`src/rtl/unidad_control.sv`:
```
// unidad_control: sequencer for the register bank and ALU of the datapath.
// Runs PROG_LEN 8-bit instructions from an internal memory. For each
// instruction it runs decode (init, 2 cycles), ALU start (alu_init, 1 cycle),
// waits for alu_done, writes back (rd, 1 cycle), and then waits for done.
//
// Ports:
//   clk, reset            clock, asynchronous active-high reset
//   start                 run request (IDLE only)
//   prog_we/addr/data     instruction memory write port (IDLE only)
//   instr, init           instruction and decode/read strobe to the bank
//   alu_init              ALU start pulse
//   alu_done, alu_result  ALU handshake and result
//   data_result, rd       write-back data and strobe to the bank
//   done                  bank write acknowledge
//   busy, fin, error, pc  status: running, run finished, sticky timeout, address
module unidad_control #(
    parameter int unsigned PROG_LEN = 8,
    parameter int unsigned PC_W     = 3,
    parameter int unsigned TIMEOUT  = 15
) (
    input  logic            clk,
    input  logic            reset,
    input  logic            start,
    input  logic            prog_we,
    input  logic [PC_W-1:0] prog_addr,
    input  logic [7:0]      prog_data,
    output logic [7:0]      instr,
    output logic            init,
    output logic            alu_init,
    input  logic            alu_done,
    input  logic [3:0]      alu_result,
    output logic [3:0]      data_result,
    output logic            rd,
    input  logic            done,
    output logic            busy,
    output logic            fin,
    output logic            error,
    output logic [PC_W-1:0] pc
);

    localparam int unsigned TmoW = $clog2(TIMEOUT + 1);
    localparam logic [PC_W-1:0] FirstPc = '0;
    localparam logic [PC_W-1:0] LastPc  = PC_W'(PROG_LEN - 1);
    localparam logic [TmoW-1:0] TmoLast = TmoW'(TIMEOUT - 1);

    typedef enum logic [2:0] {
        StIdle,
        StDecode,
        StExec,
        StWaitAlu,
        StWrite,
        StWaitWb
    } state_e;

    state_e          state_q, state_d;
    logic [PC_W-1:0] pc_q, pc_d;
    logic [PC_W-1:0] pc_inc;
    logic [7:0]      instr_q, instr_d;
    logic [3:0]      data_q, data_d;
    logic            error_q, error_d;
    logic            fin_q, fin_d;
    logic [TmoW-1:0] tmo_q, tmo_d;
    logic            sub_q, sub_d;

    // Not reset: program survives a reset.
    logic [7:0] imem [2**PC_W];

    always_ff @(posedge clk) begin
        if (state_q == StIdle && prog_we) begin
            imem[prog_addr] <= prog_data;
        end
    end

    assign pc_inc = pc_q + PC_W'(1);

    always_comb begin
        state_d = state_q;
        pc_d    = pc_q;
        instr_d = instr_q;
        data_d  = data_q;
        error_d = error_q;
        fin_d   = 1'b0;
        tmo_d   = '0;      // clears on every state change
        sub_d   = 1'b0;

        unique case (state_q)
            StIdle: begin
                if (start && !prog_we) begin
                    error_d = 1'b0;
                    pc_d    = FirstPc;
                    instr_d = imem[FirstPc];
                    state_d = StDecode;
                end
            end
            StDecode: begin
                // First cycle: bank latches addresses; second: operands.
                if (!sub_q) begin
                    sub_d = 1'b1;
                end else begin
                    state_d = StExec;
                end
            end
            StExec: begin
                state_d = StWaitAlu;
            end
            StWaitAlu: begin
                if (alu_done) begin
                    data_d  = alu_result;
                    state_d = StWrite;
                end else if (tmo_q == TmoLast) begin
                    error_d = 1'b1;
                    state_d = StIdle;
                end else begin
                    tmo_d = tmo_q + TmoW'(1);
                end
            end
            StWrite: begin
                state_d = StWaitWb;
            end
            StWaitWb: begin
                if (done) begin
                    if (pc_q == LastPc) begin
                        fin_d   = 1'b1;
                        state_d = StIdle;
                    end else begin
                        pc_d    = pc_inc;
                        instr_d = imem[pc_inc];
                        state_d = StDecode;
                    end
                end else if (tmo_q == TmoLast) begin
                    error_d = 1'b1;
                    state_d = StIdle;
                end else begin
                    tmo_d = tmo_q + TmoW'(1);
                end
            end
            default: begin
                state_d = StIdle;
            end
        endcase
    end

    always_ff @(posedge clk or posedge reset) begin
        if (reset) begin
            state_q <= StIdle;
            pc_q    <= '0;
            instr_q <= '0;
            data_q  <= '0;
            error_q <= 1'b0;
            fin_q   <= 1'b0;
            tmo_q   <= '0;
            sub_q   <= 1'b0;
        end else begin
            state_q <= state_d;
            pc_q    <= pc_d;
            instr_q <= instr_d;
            data_q  <= data_d;
            error_q <= error_d;
            fin_q   <= fin_d;
            tmo_q   <= tmo_d;
            sub_q   <= sub_d;
        end
    end

    // Strobes decode the registered state, so reset drops them at once.
    assign init        = (state_q == StDecode);
    assign alu_init    = (state_q == StExec);
    assign rd          = (state_q == StWrite);
    assign busy        = (state_q != StIdle);
    assign fin         = fin_q;
    assign error       = error_q;
    assign pc          = pc_q;
    assign instr       = instr_q;
    assign data_result = data_q;

endmodule
```
`config.mk`:
```
export PLATFORM = ihp-sg13g2
export DESIGN_NAME = unidad_control
export DESIGN_NICKNAME = d
export VERILOG_FILES = /design/src/rtl/unidad_control.sv
export SDC_FILE = /design/constraint.sdc
export NUM_CORES = 1
export LEC_CHECK = 0
export CAP_MARGIN = 25
export CELL_PAD_IN_SITES_DETAIL_PLACEMENT = 1
export CELL_PAD_IN_SITES_GLOBAL_PLACEMENT = 1
export CORE_ASPECT_RATIO = 0.8
export CORE_UTILIZATION = 56
export DETAILED_ROUTE_END_ITERATION = 7
export DONT_BUFFER_PORTS = 1
export PLACE_DENSITY_LB_ADDON = 0.1
export SETUP_SLACK_MARGIN = 0.2
export SLEW_MARGIN = 30
export SYNTH_ARGS = -nofsm -noshare
export SYNTH_HDL_FRONTEND = slang
export SYNTH_SLANG_ARGS = --single-unit
```
`constraint.sdc`:
```
create_clock -name clk -period 3.07 [get_ports clk]
set_input_delay 0.307 -clock clk [delete_from_list [all_inputs] [get_ports clk]]
set_output_delay 0.307 -clock clk [all_outputs]
set_load 0.05 [all_outputs]
```
==> results of run 1 <==
-- layout by cell type, fill, tap and decap left out, drive strengths merged --
| cell type | netlist | layout |
|---|---|---|
| a21o | 2 | 2 |
| a21oi | 8 | 8 |
| a221oi | 5 | 5 |
| a22oi | 8 | 8 |
| and2 | 4 | 4 |
| and3 | 2 | 2 |
| buf | 14 | 34 |
| dfrbpq | 89 | 89 |
| inv | 11 | 18 |
| mux2 | 76 | 76 |
| mux4 | 11 | 11 |
| nand2 | 21 | 21 |
| nand2b | 9 | 9 |
| nand3 | 7 | 7 |
| nand3b | 4 | 4 |
| nor2 | 14 | 14 |
| nor2b | 9 | 9 |
| nor3 | 4 | 4 |
| o21ai | 23 | 23 |
| or2 | 2 | 2 |
| tiehi | 1 | 64 |
| xnor2 | 3 | 3 |
-- flip-flops by register name, indices dropped and copies added, names as in the netlist --
name	flops
instr	8
error	1
fin	1
data_result	4
sub_q	1
imem	64
pc	3
state_q	3
tmo_q	4
-- kinds of logic after synthesis --
group / Yosys count / synth area share
AND/OR/NAND/NOR: 76 / 0.0902
XOR/XNOR: 3 / 0.00574
AO/OA/AOI/OAI: 46 / 0.0615
multiplexers: 87 / 0.237
other: 1 / 0.000957
flip-flops: 89 / 0.575
buffers and inverters: 25 / 0.0292
-- worst register-to-register path: stages, from the launching register on --
cell,delay (ns)
dfrbpq_1,0.33
buf_1,0.33
nand2_1,0.12
xnor2_1,0.23
buf_1,0.20
mux2_1,0.20
o21ai_1,0.09
o21ai_1,0.07
-- synth_stat cells, types with 7 or more instances --
cell type,count,share of area
nand3_1,7,0.0084
o21ai_1,23,0.028
mux2_1,76,0.18
a21oi_1,8,0.0096
nor2_1,14,0.013
a22oi_1,8,0.011
nand2b_1,9,0.011
inv_1,9,0.0065
nand2_1,15,0.014
dfrbpq_1,89,0.58
mux4_1,11,0.055
nor2b_1,9,0.011
-- worst paths after layout --
| check | from | end | slack (ns) | cells after the start |
|---|---|---|---|---|
| hold reg to reg | tmo_q[0] | tmo_q[0] | 0.29 | 1 |
| min in group asynchronous | reset | state_q[2] | 0.25 | 1 |
| setup / recovery | pc[0] | instr[3] | 1.38 | 7 |
| setup reg to reg | pc[0] | instr[3] | 1.38 | 7 |
| max in group asynchronous | reset | data_result[2] | 2.29 | 3 |
| hold / removal | prog_data[5] | imem[0][5] | 0.1 | 1 |
-- metal layers --
metal / global-route usage / vias up / wire length (um)
Metal3: 0.140 / 58 / 6190
Metal5: 0 / - / 0
Metal4: 0.00332 / 0 / 389
Metal2: 0.212 / 1280 / 7300
Metal1: - / 1359 / -
-- metrics by stage --
| step | setup WS (ns) | hold WS, ns | power [mW] |
|---|---|---|---|
| 2_1_floorplan | 1.80 | 0.233 | 3.32 |
| 3_3_place_gp | 1.48 | 0.244 | 3.52 |
| 3_5_place_dp | 1.38 | 0.280 | 3.56 |
| 4_1_cts | 1.38 | 0.0849 | 4.26 |
| 5_1_grt | 1.21 | 0.0687 | 4.43 |
| 6_report | 1.38 | 0.0974 | 4.24 |
-- where the power goes --
part	switching, mW	internal, mW
clock	0.296	0.400
combinational	0.462	0.526
sequential	0.320	2.23
total	1.08	3.16
-- area by class of cell --
cell class / count / area [um^2] / share of cell area
inverters: 11 / 63.5 / 0.00753
clock buffers: 17 / 392 / 0.0465
multi-input cells: 212 / 2990 / 0.355
flip-flops and latches: 89 / 4360 / 0.517
repair buffers: 17 / 123 / 0.0146
tie cells: 64 / 464 / 0.0551
clock inverters: 7 / 38.1 / 0.00452
==> impl_metrics.yaml, run 1 <==
status:
  status: "finished, violations left"
  violations: "fanout limit"
setup_path:
  cpPeakStageDelay_ns: 0.33
  critPathCaptureType: "flop"
  worstSetupPathType: "flop to flop"
  cp.arrival_ns: 1.91
  path_cells: "buf_1 > nand2_1 > xnor2_1 > buf_1 > mux2_1 > o21ai_1 > o21ai_1"
  crit_required_ns: 3.28
  start_kind: "flop"
  slowest_stage: "dfrbpq_1"
  cp_num_buf_inv: 2
  critPathMaxFanout: 8
  critPathTopFamily: "buffers and inverters"
logic_synthesis:
  ys.flop_type: "dfrbpq_1"
  synth-seq-area-share: 0.575
  syn_area_per_cell_um2: 23.2
  synth.yosys.warnings: 1
  synth_area_um2: 7580
  synthDistinctLibCells: 28
  ys_ff_latch: 89
  synthCells: 327
grt:
  antenna_found_initial: 0
  grt_pass1_wl_mm: 21.8
  grt_max_degree: 17
  gr-total-overflow: 0
  grt_pass1_vias: 3076
  track_usage: 0.0872
clock_tree:
  cts_max_level: 4
  cts_resized: 0
  clk_latency_ns: 0.34
  cts_root_buffer: "buf_4"
  clock-sinks: 89
  numCtsBuffers: 17
  postCtsHoldBufs: 0
  cts_tree: "built"
  clkSlewWorstSetupHoldPaths_ns: 0.04
  cts_setup_buffers: 0
  clock_path_buffers: 2
power_and_ir_drop:
  p_leak_nw: 314
  power_density_nw_per_um2: 502
  ir_drop_mv: 4.21
route:
  wirelength_mm: 13.9
  drt_first_pass_iters: 5
  viasPerCell: 6.47
  vias: 2697
  post-route-drc-count: 0
  drtIter0Drc: 115
  routedWlPerCell_um: 33.3
  ant_nets: 0
finish:
  layout-drive-gt1-share: 0.0647
  synthToLayoutAreaGrowth_pct: 11.2
  n_antenna_cell: 0
  finalInstanceArea_um2: 8430
  nNetsFinal: 433
  final_util: 0.638
  fillers: 740
  fin_cells: 417
hold_path:
  min_path_type: "primary input to flop"
sta:
  slew_headroom: 0.742
  drv_fanout: 1
  finalHoldViolCount: 0
  worst_pin_slew_ns: 0.646
  final.setup.tns_ns: 0
  fmax_ghz: 0.590
  clock_skew_ns: 0.00398
  final_max_slew_viol_count: 0
  min_period_ns: 1.69
  timing.final.crit_share: 0.552
  setup_violations: 0
  rsz0062_at_grt: "no"
placed_design:
  placed_cell_area_um2: 8000
  numPortBuffers: 0
  placed_cells: 393
  gp_congestion: 0.451
  post-dp-hpwl_mm: 10.1
die:
  die_h_um: 139
  die_x_um: 165
  taps: 0
  ios: 42
  fp.dieArea_um2: 23000
  start_util: 0.573
  core-area_um2: 13200
  fp-row-count: 27
job:
  cap_violations: 0
Power figures use the tool's default switching activity.
==> inputs of run 2 (changes only) <==
--- a/config.mk
+++ b/config.mk
@@ -9,7 +9,7 @@
 export CELL_PAD_IN_SITES_DETAIL_PLACEMENT = 1
 export CELL_PAD_IN_SITES_GLOBAL_PLACEMENT = 1
 export CORE_ASPECT_RATIO = 0.8
-export CORE_UTILIZATION = 56
+export CORE_UTILIZATION = 52
 export DETAILED_ROUTE_END_ITERATION = 7
 export DONT_BUFFER_PORTS = 1
 export PLACE_DENSITY_LB_ADDON = 0.1
==> constraint.sdc (replaced) <==
create_clock -name clk -period 1.8 [get_ports clk]
set_input_delay 0.18 -clock clk [delete_from_list [all_inputs] [get_ports clk]]
set_output_delay 0.18 -clock clk [all_outputs]
set_load 0.05 [all_outputs]
==> run 2 against run 1 <==
The run still ends with fanout limit unresolved. Register-to-register slack worse by 1.0 ns. Global-route usage decreased by 0.54 points. Sequential share of layout area down 1.4 points. First-iteration DRC count is 16% higher. Core utilization fell by 2.8 points. Largest power group unchanged. Wire length down 1.0%. Final cell count rose by 3.8%. Highest routed layer unchanged. Clock skew hardly changed. Non-clock buffer count increased by 16.
==> impl_metrics.yaml, run 2 (synthesis gave the netlist of run 1 again) <==
die:
  core-area_um2: 14200
  fp.dieArea_um2: 24300
  die_x_um: 170
  fp-row-count: 28
  taps: 0
  die_h_um: 143
  ios: 42
  start_util: 0.533
placed_design:
  post-dp-hpwl_mm: 10.1
  placed_cell_area_um2: 8030
  gp_congestion: 0.448
  numPortBuffers: 0
hold_path:
  min_path_type: "primary input to flop"
sta:
  fmax_ghz: 0.684
  finalHoldViolCount: 0
  slew_headroom: 0.804
  setup_violations: 0
  drv_fanout: 1
  rsz0062_at_grt: "no"
  final.setup.tns_ns: 0
  final_max_slew_viol_count: 0
  clock_skew_ns: 0.00376
  timing.final.crit_share: 0.812
  worst_pin_slew_ns: 0.493
  min_period_ns: 1.46
finish:
  nNetsFinal: 449
  finalInstanceArea_um2: 8680
  layout_common_cells: "dfrbpq_1 (89), mux2_1 (76), tiehi (64)"
  layout-drive-gt1-share: 0.0670
  largest_reg_flops: 64
  final_util: 0.610
  synthToLayoutAreaGrowth_pct: 14.5
  n_antenna_cell: 0
  final_common_cell: "dfrbpq_1"
  largest_register: "imem"
clock_tree:
  clk_latency_ns: 0.33
  cts_tree: "built"
  numCtsBuffers: 17
  clock_path_buffers: 2
  cts_root_buffer: "buf_4"
  cts_setup_buffers: 0
  clkSlewWorstSetupHoldPaths_ns: 0.04
  cts_max_level: 4
  clock-sinks: 89
  cts_resized: 0
route:
  ant_nets: 0
  wirelength_mm: 13.7
  metal3_length_mm: 5.90
  wl_metal4_um: 215
  post-route-drc-count: 0
  drtIter0Drc: 133
  viasPerCell: 6.15
  routedWlPerCell_um: 31.7
  vias: 2665
  metal2Wirelength_mm: 7.62
  drt_first_pass_iters: 4
status:
  violations: "fanout limit"
  status: "finished, violations left"
setup_path:
  r2r_cells: 5
  cp.arrival_ns: 1.67
  reg2reg_from: "pc[1]"
  critPathLaunch: "pc[1]"
  crit_top_cell: "o21ai_1"
  cpPeakStageDelay_ns: 0.43
  start_kind: "flop"
  critPathCaptureType: "flop"
  worstSetupPathType: "flop to flop"
  critPathMaxFanout: 8
  crit_required_ns: 2.01
  slowest_stage: "buf_1"
  r2r-end: "instr[3]"
  critPathTopFamily: "multiplexers"
  cp-endpoint: "instr[3]"
  cp_num_buf_inv: 1
  regToRegSetupSlack_ns: 0.34
  worst-path-stages: 5
  path_cells: "buf_1 > mux4_1 > mux2_1 > o21ai_1 > o21ai_1"
grt:
  gr-max-usage-layer: "Metal2"
  track_usage: 0.0818
  use_metal3: 0.122
  gr-usage-metal2: 0.218
  grt_pass1_wl_mm: 21.7
  gr-total-overflow: 0
  antenna_found_initial: 0
  grt_max_degree: 17
  grtUsagemetal4: 0
  grt_pass1_vias: 2973
power_and_ir_drop:
  power_density_nw_per_um2: 836
  ir_drop_mv: 6.67
  p_leak_nw: 364
job:
  cap_violations: 0
## run 2: changes by cell type in the layout (fill, tap and decap cells not counted), sizes merged
cell / previous run / this run
dlygate4sd3: 0 / 13
buf: 34 / 37
## run 2: how the worst min path moves through the flow
stage | from | end | slack (ns) | depth (start not counted)
final | prog_we | state_q[0] | 0.03 | 2
after global routing | prog_we | state_q[0] | 0.02 | 2
after CTS | prog_we | state_q[0] | 0.02 | 2
after detailed placement | sub_q | sub_q | 0.25 | 1
after global placement | sub_q | sub_q | 0.25 | 1
after floorplan | sub_q | sub_q | 0.23 | 1
## run 2: layer usage
| metal | share of wire | vias to the layer above |
|---|---|---|
| Metal1 | - | 1393 |
| Metal2 | 0.55 | 1232 |
| Metal3 | 0.43 | 40 |
| Metal4 | 0.016 | 0 |
| Metal5 | 0 | - |
## run 2: report_power, final
group	internal, mW	total [mW]	switching (mW)
clock network	0.681	1.18	0.499
logic	0.924	1.71	0.787
registers	3.81	4.36	0.552
## run 2: area by class of cell
type	count	area (um^2)
Fill cell	814	5550
Inverter	11	63.5
Clock inverter	7	38.1
Tie cell	64	464
Multi-Input combinational cell	212	2990
Sequential cell	89	4360
Clock buffer	17	392
Timing Repair Buffer	33	367
## run 2: worst register-to-register path: cells and delay by family, from the launching register on
family	cells	stage delay, ns
multiplexers	2	0.47
flip-flops	1	0.26
buffers and inverters	1	0.43
AO/OA/AOI/OAI	2	0.17
## run 2: what timing repair did
| action | 4_1_cts | 5_1_grt |
|---|---|---|
| setup endpoints to repair | 0 | 0 |
| endpoints found under the hold margin | 69 | 0 |
| hold buffers | 13 | 0 |
## run 2: stage by stage
step / std cells / hold slack, ns / power, mW / worst slack (ns)
finish: 433 / 0.0276 / 7.25 / 0.339
global route: 433 / 0.0181 / 7.61 / 0.269
CTS: 433 / 0.0186 / 7.30 / 0.348
detailed placement: 396 / 0.251 / 6.08 / 0.361
global placement: 396 / 0.249 / 6.01 / 0.403
floorplan: 390 / 0.233 / 5.67 / 0.525
==> inputs of run 3 (changes only) <==
--- a/config.mk
+++ b/config.mk
@@ -9,7 +9,7 @@
 export CELL_PAD_IN_SITES_DETAIL_PLACEMENT = 1
 export CELL_PAD_IN_SITES_GLOBAL_PLACEMENT = 1
 export CORE_ASPECT_RATIO = 0.8
-export CORE_UTILIZATION = 52
+export CORE_UTILIZATION = 47
 export DETAILED_ROUTE_END_ITERATION = 7
 export DONT_BUFFER_PORTS = 1
 export PLACE_DENSITY_LB_ADDON = 0.1
==> constraint.sdc (replaced) <==
create_clock -name clk -period 1.3 [get_ports clk]
set_input_delay 0.13 -clock clk [delete_from_list [all_inputs] [get_ports clk]]
set_output_delay 0.13 -clock clk [all_outputs]
set_load 0.05 [all_outputs]
==> run 3 against run 2 <==
Global-route usage down 0.19 points. The flow still finishes with violations (fanout limit). First-iteration DRC count is 42% higher. Count of clock-buffer cells in the layout is 8 higher. Largest power group unchanged.
==> impl_metrics.yaml, run 3 (synthesis gave the netlist of run 1 again) <==
status:
  status: "finished, violations left"
  violations: "fanout limit"
sta:
  setup_violations: 0
  drv_fanout: 1
  fmax_ghz: 0.807
  rsz0062_at_grt: "yes"
  min_period_ns: 1.24
  timing.final.crit_share: 0.953
  worst_pin_slew_ns: 0.288
  slew_headroom: 0.885
  finalHoldViolCount: 0
  final_max_slew_viol_count: 0
  clock_skew_ns: 0.00441
placed_design:
  placed_cells: 409
  placed_cell_area_um2: 8200
  gp_congestion: 0.448
  post-dp-hpwl_mm: 10.2
  numPortBuffers: 0
route:
  vias: 3070
  drtIter0Drc: 189
  viasPerCell: 6.21
  wirelength_mm: 16.4
  drt_first_pass_iters: 4
  post-route-drc-count: 0
  ant_nets: 0
  routedWlPerCell_um: 33.3
setup_path:
  crit_required_ns: 1.48
  critPathMaxFanout: 8
  critPathTopFamily: "simple AND/OR/NAND/NOR gates"
  cpPeakStageDelay_ns: 0.20
  crit_top_cell: "buf_1"
  path_cells: "nor3_2 > nand3_1 > inv_2 > buf_1 > nand2_2 > buf_8 > buf_1 > mux2_1"
  worstSetupPathType: "flop to flop"
  start_kind: "flop"
  r2r-end: "imem[3][2]"
  reg2reg_from: "state_q[0]"
  critPathCaptureType: "flop"
  cp_num_buf_inv: 4
  cp.arrival_ns: 1.42
  regToRegSetupSlack_ns: 0.06
  slowest_stage: "dfrbpq_2"
  r2r_cells: 8
finish:
  fillers: 871
  n_antenna_cell: 0
  nNetsFinal: 502
  final_common_cell: "dfrbpq_1"
  finalInstanceArea_um2: 9970
  final_util: 0.642
  layout-drive-gt1-share: 0.182
  fin_cells: 494
  synthToLayoutAreaGrowth_pct: 31.5
  largest_reg_flops: 64
  layout_common_cells: "dfrbpq_1 (83), mux2_1 (76), tiehi (64)"
  largest_register: "imem"
grt:
  gr-total-overflow: 0
  grt_pass1_wl_mm: 23.1
  track_usage: 0.0799
  grt_max_degree: 17
  grt_pass1_vias: 3236
  antenna_found_initial: 0
power_and_ir_drop:
  power_density_nw_per_um2: 1200
  p_leak_nw: 382
  ir_drop_mv: 13.5
hold_path:
  min_path_cells: 2
  min_path_type: "primary input to flop"
  min-delay-start: "start"
  holdPathEnd: "error"
clock_tree:
  cts_tree: "built"
  numCtsBuffers: 17
  clkSlewWorstSetupHoldPaths_ns: 0.03
  cts_root_buffer: "buf_8"
  clk_latency_ns: 0.30
  clock_path_buffers: 2
  cts_max_level: 4
  clock-sinks: 89
die:
  core-area_um2: 15500
  fp.dieArea_um2: 26300
  ios: 42
  taps: 0
  fp-row-count: 29
  die_h_um: 149
  start_util: 0.488
  die_x_um: 177
job:
  cap_violations: 0
[run 3: cell types whose count changed in the layout (fill, tap and decap cells not counted), sizes merged]
cell         change
dlygate4sd3      +3
buf             +58
[run 3: layout make-up]
| type | count | area [um^2] | share of cell area |
|---|---|---|---|
| clock inverter | 7 | 38.1 | 0.00382 |
| tie | 64 | 464 | 0.0466 |
| multi-input combinational | 212 | 3050 | 0.306 |
| clock buffer | 25 | 807 | 0.0810 |
| timing repair buffer | 86 | 1170 | 0.117 |
| sequential | 89 | 4370 | 0.438 |
| inverter | 11 | 72.6 | 0.00728 |
[run 3: worst max path at each step]
stage          startpoint         end  slack [ns]  cells past startpoint
3_3_place_gp   state_q[0]  imem[0][5]        0.15                      6
3_5_place_dp   state_q[0]  imem[0][7]        0.11                      6
6_report       state_q[0]  imem[3][2]        0.06                      8
5_1_grt        state_q[0]  imem[3][2]       -0.01                      8
4_1_cts        state_q[0]        init        0.17                      3
2_1_floorplan  state_q[0]  imem[6][7]        0.13                      6
[run 3: what timing repair did]
item / CTS / global route
pin swaps: 5 / 14
setup buffers: 9 / 28
hold endpoints to repair: 70 / 2
resized for setup: 16 / 51
cloned: 0 / 0
hold buffers: 14 / 2
setup endpoints to repair: 68 / 76
[run 3: report_power, final]
| group | total (mW) | switching (mW) | internal, mW |
|---|---|---|---|
| combinational | 3.09 | 1.35 | 1.73 |
| clock | 2.85 | 0.920 | 1.93 |
| sequential | 6.07 | 0.780 | 5.29 |
| total | 12.0 | 3.05 | 8.95 |
[run 3: layer usage]
layer   vias to the layer above  share of wire  routed length (um)  global-route usage
Metal1                     1517              -                   -                   -
Metal2                     1499           0.54                8920               0.190
Metal4                        0          0.019                 320                   0
Metal3                       54           0.44                7180               0.136
Metal5                        -              0                   0                   0
[run 3: through the flow]
stage | setup TNS, ns | setup WS [ns] | total power [mW] | hold slack (ns)
final | 0 | 0.0607 | 12.0 | 0.0495
after detailed placement | 0 | 0.111 | 8.52 | 0.249
after global placement | 0 | 0.152 | 8.44 | 0.246
after floorplan | 0 | 0.134 | 7.90 | 0.233
after CTS | 0 | 0.168 | 11.5 | 0.00512
after global routing | -0.0251 | -0.0150 | 12.5 | 0.0401
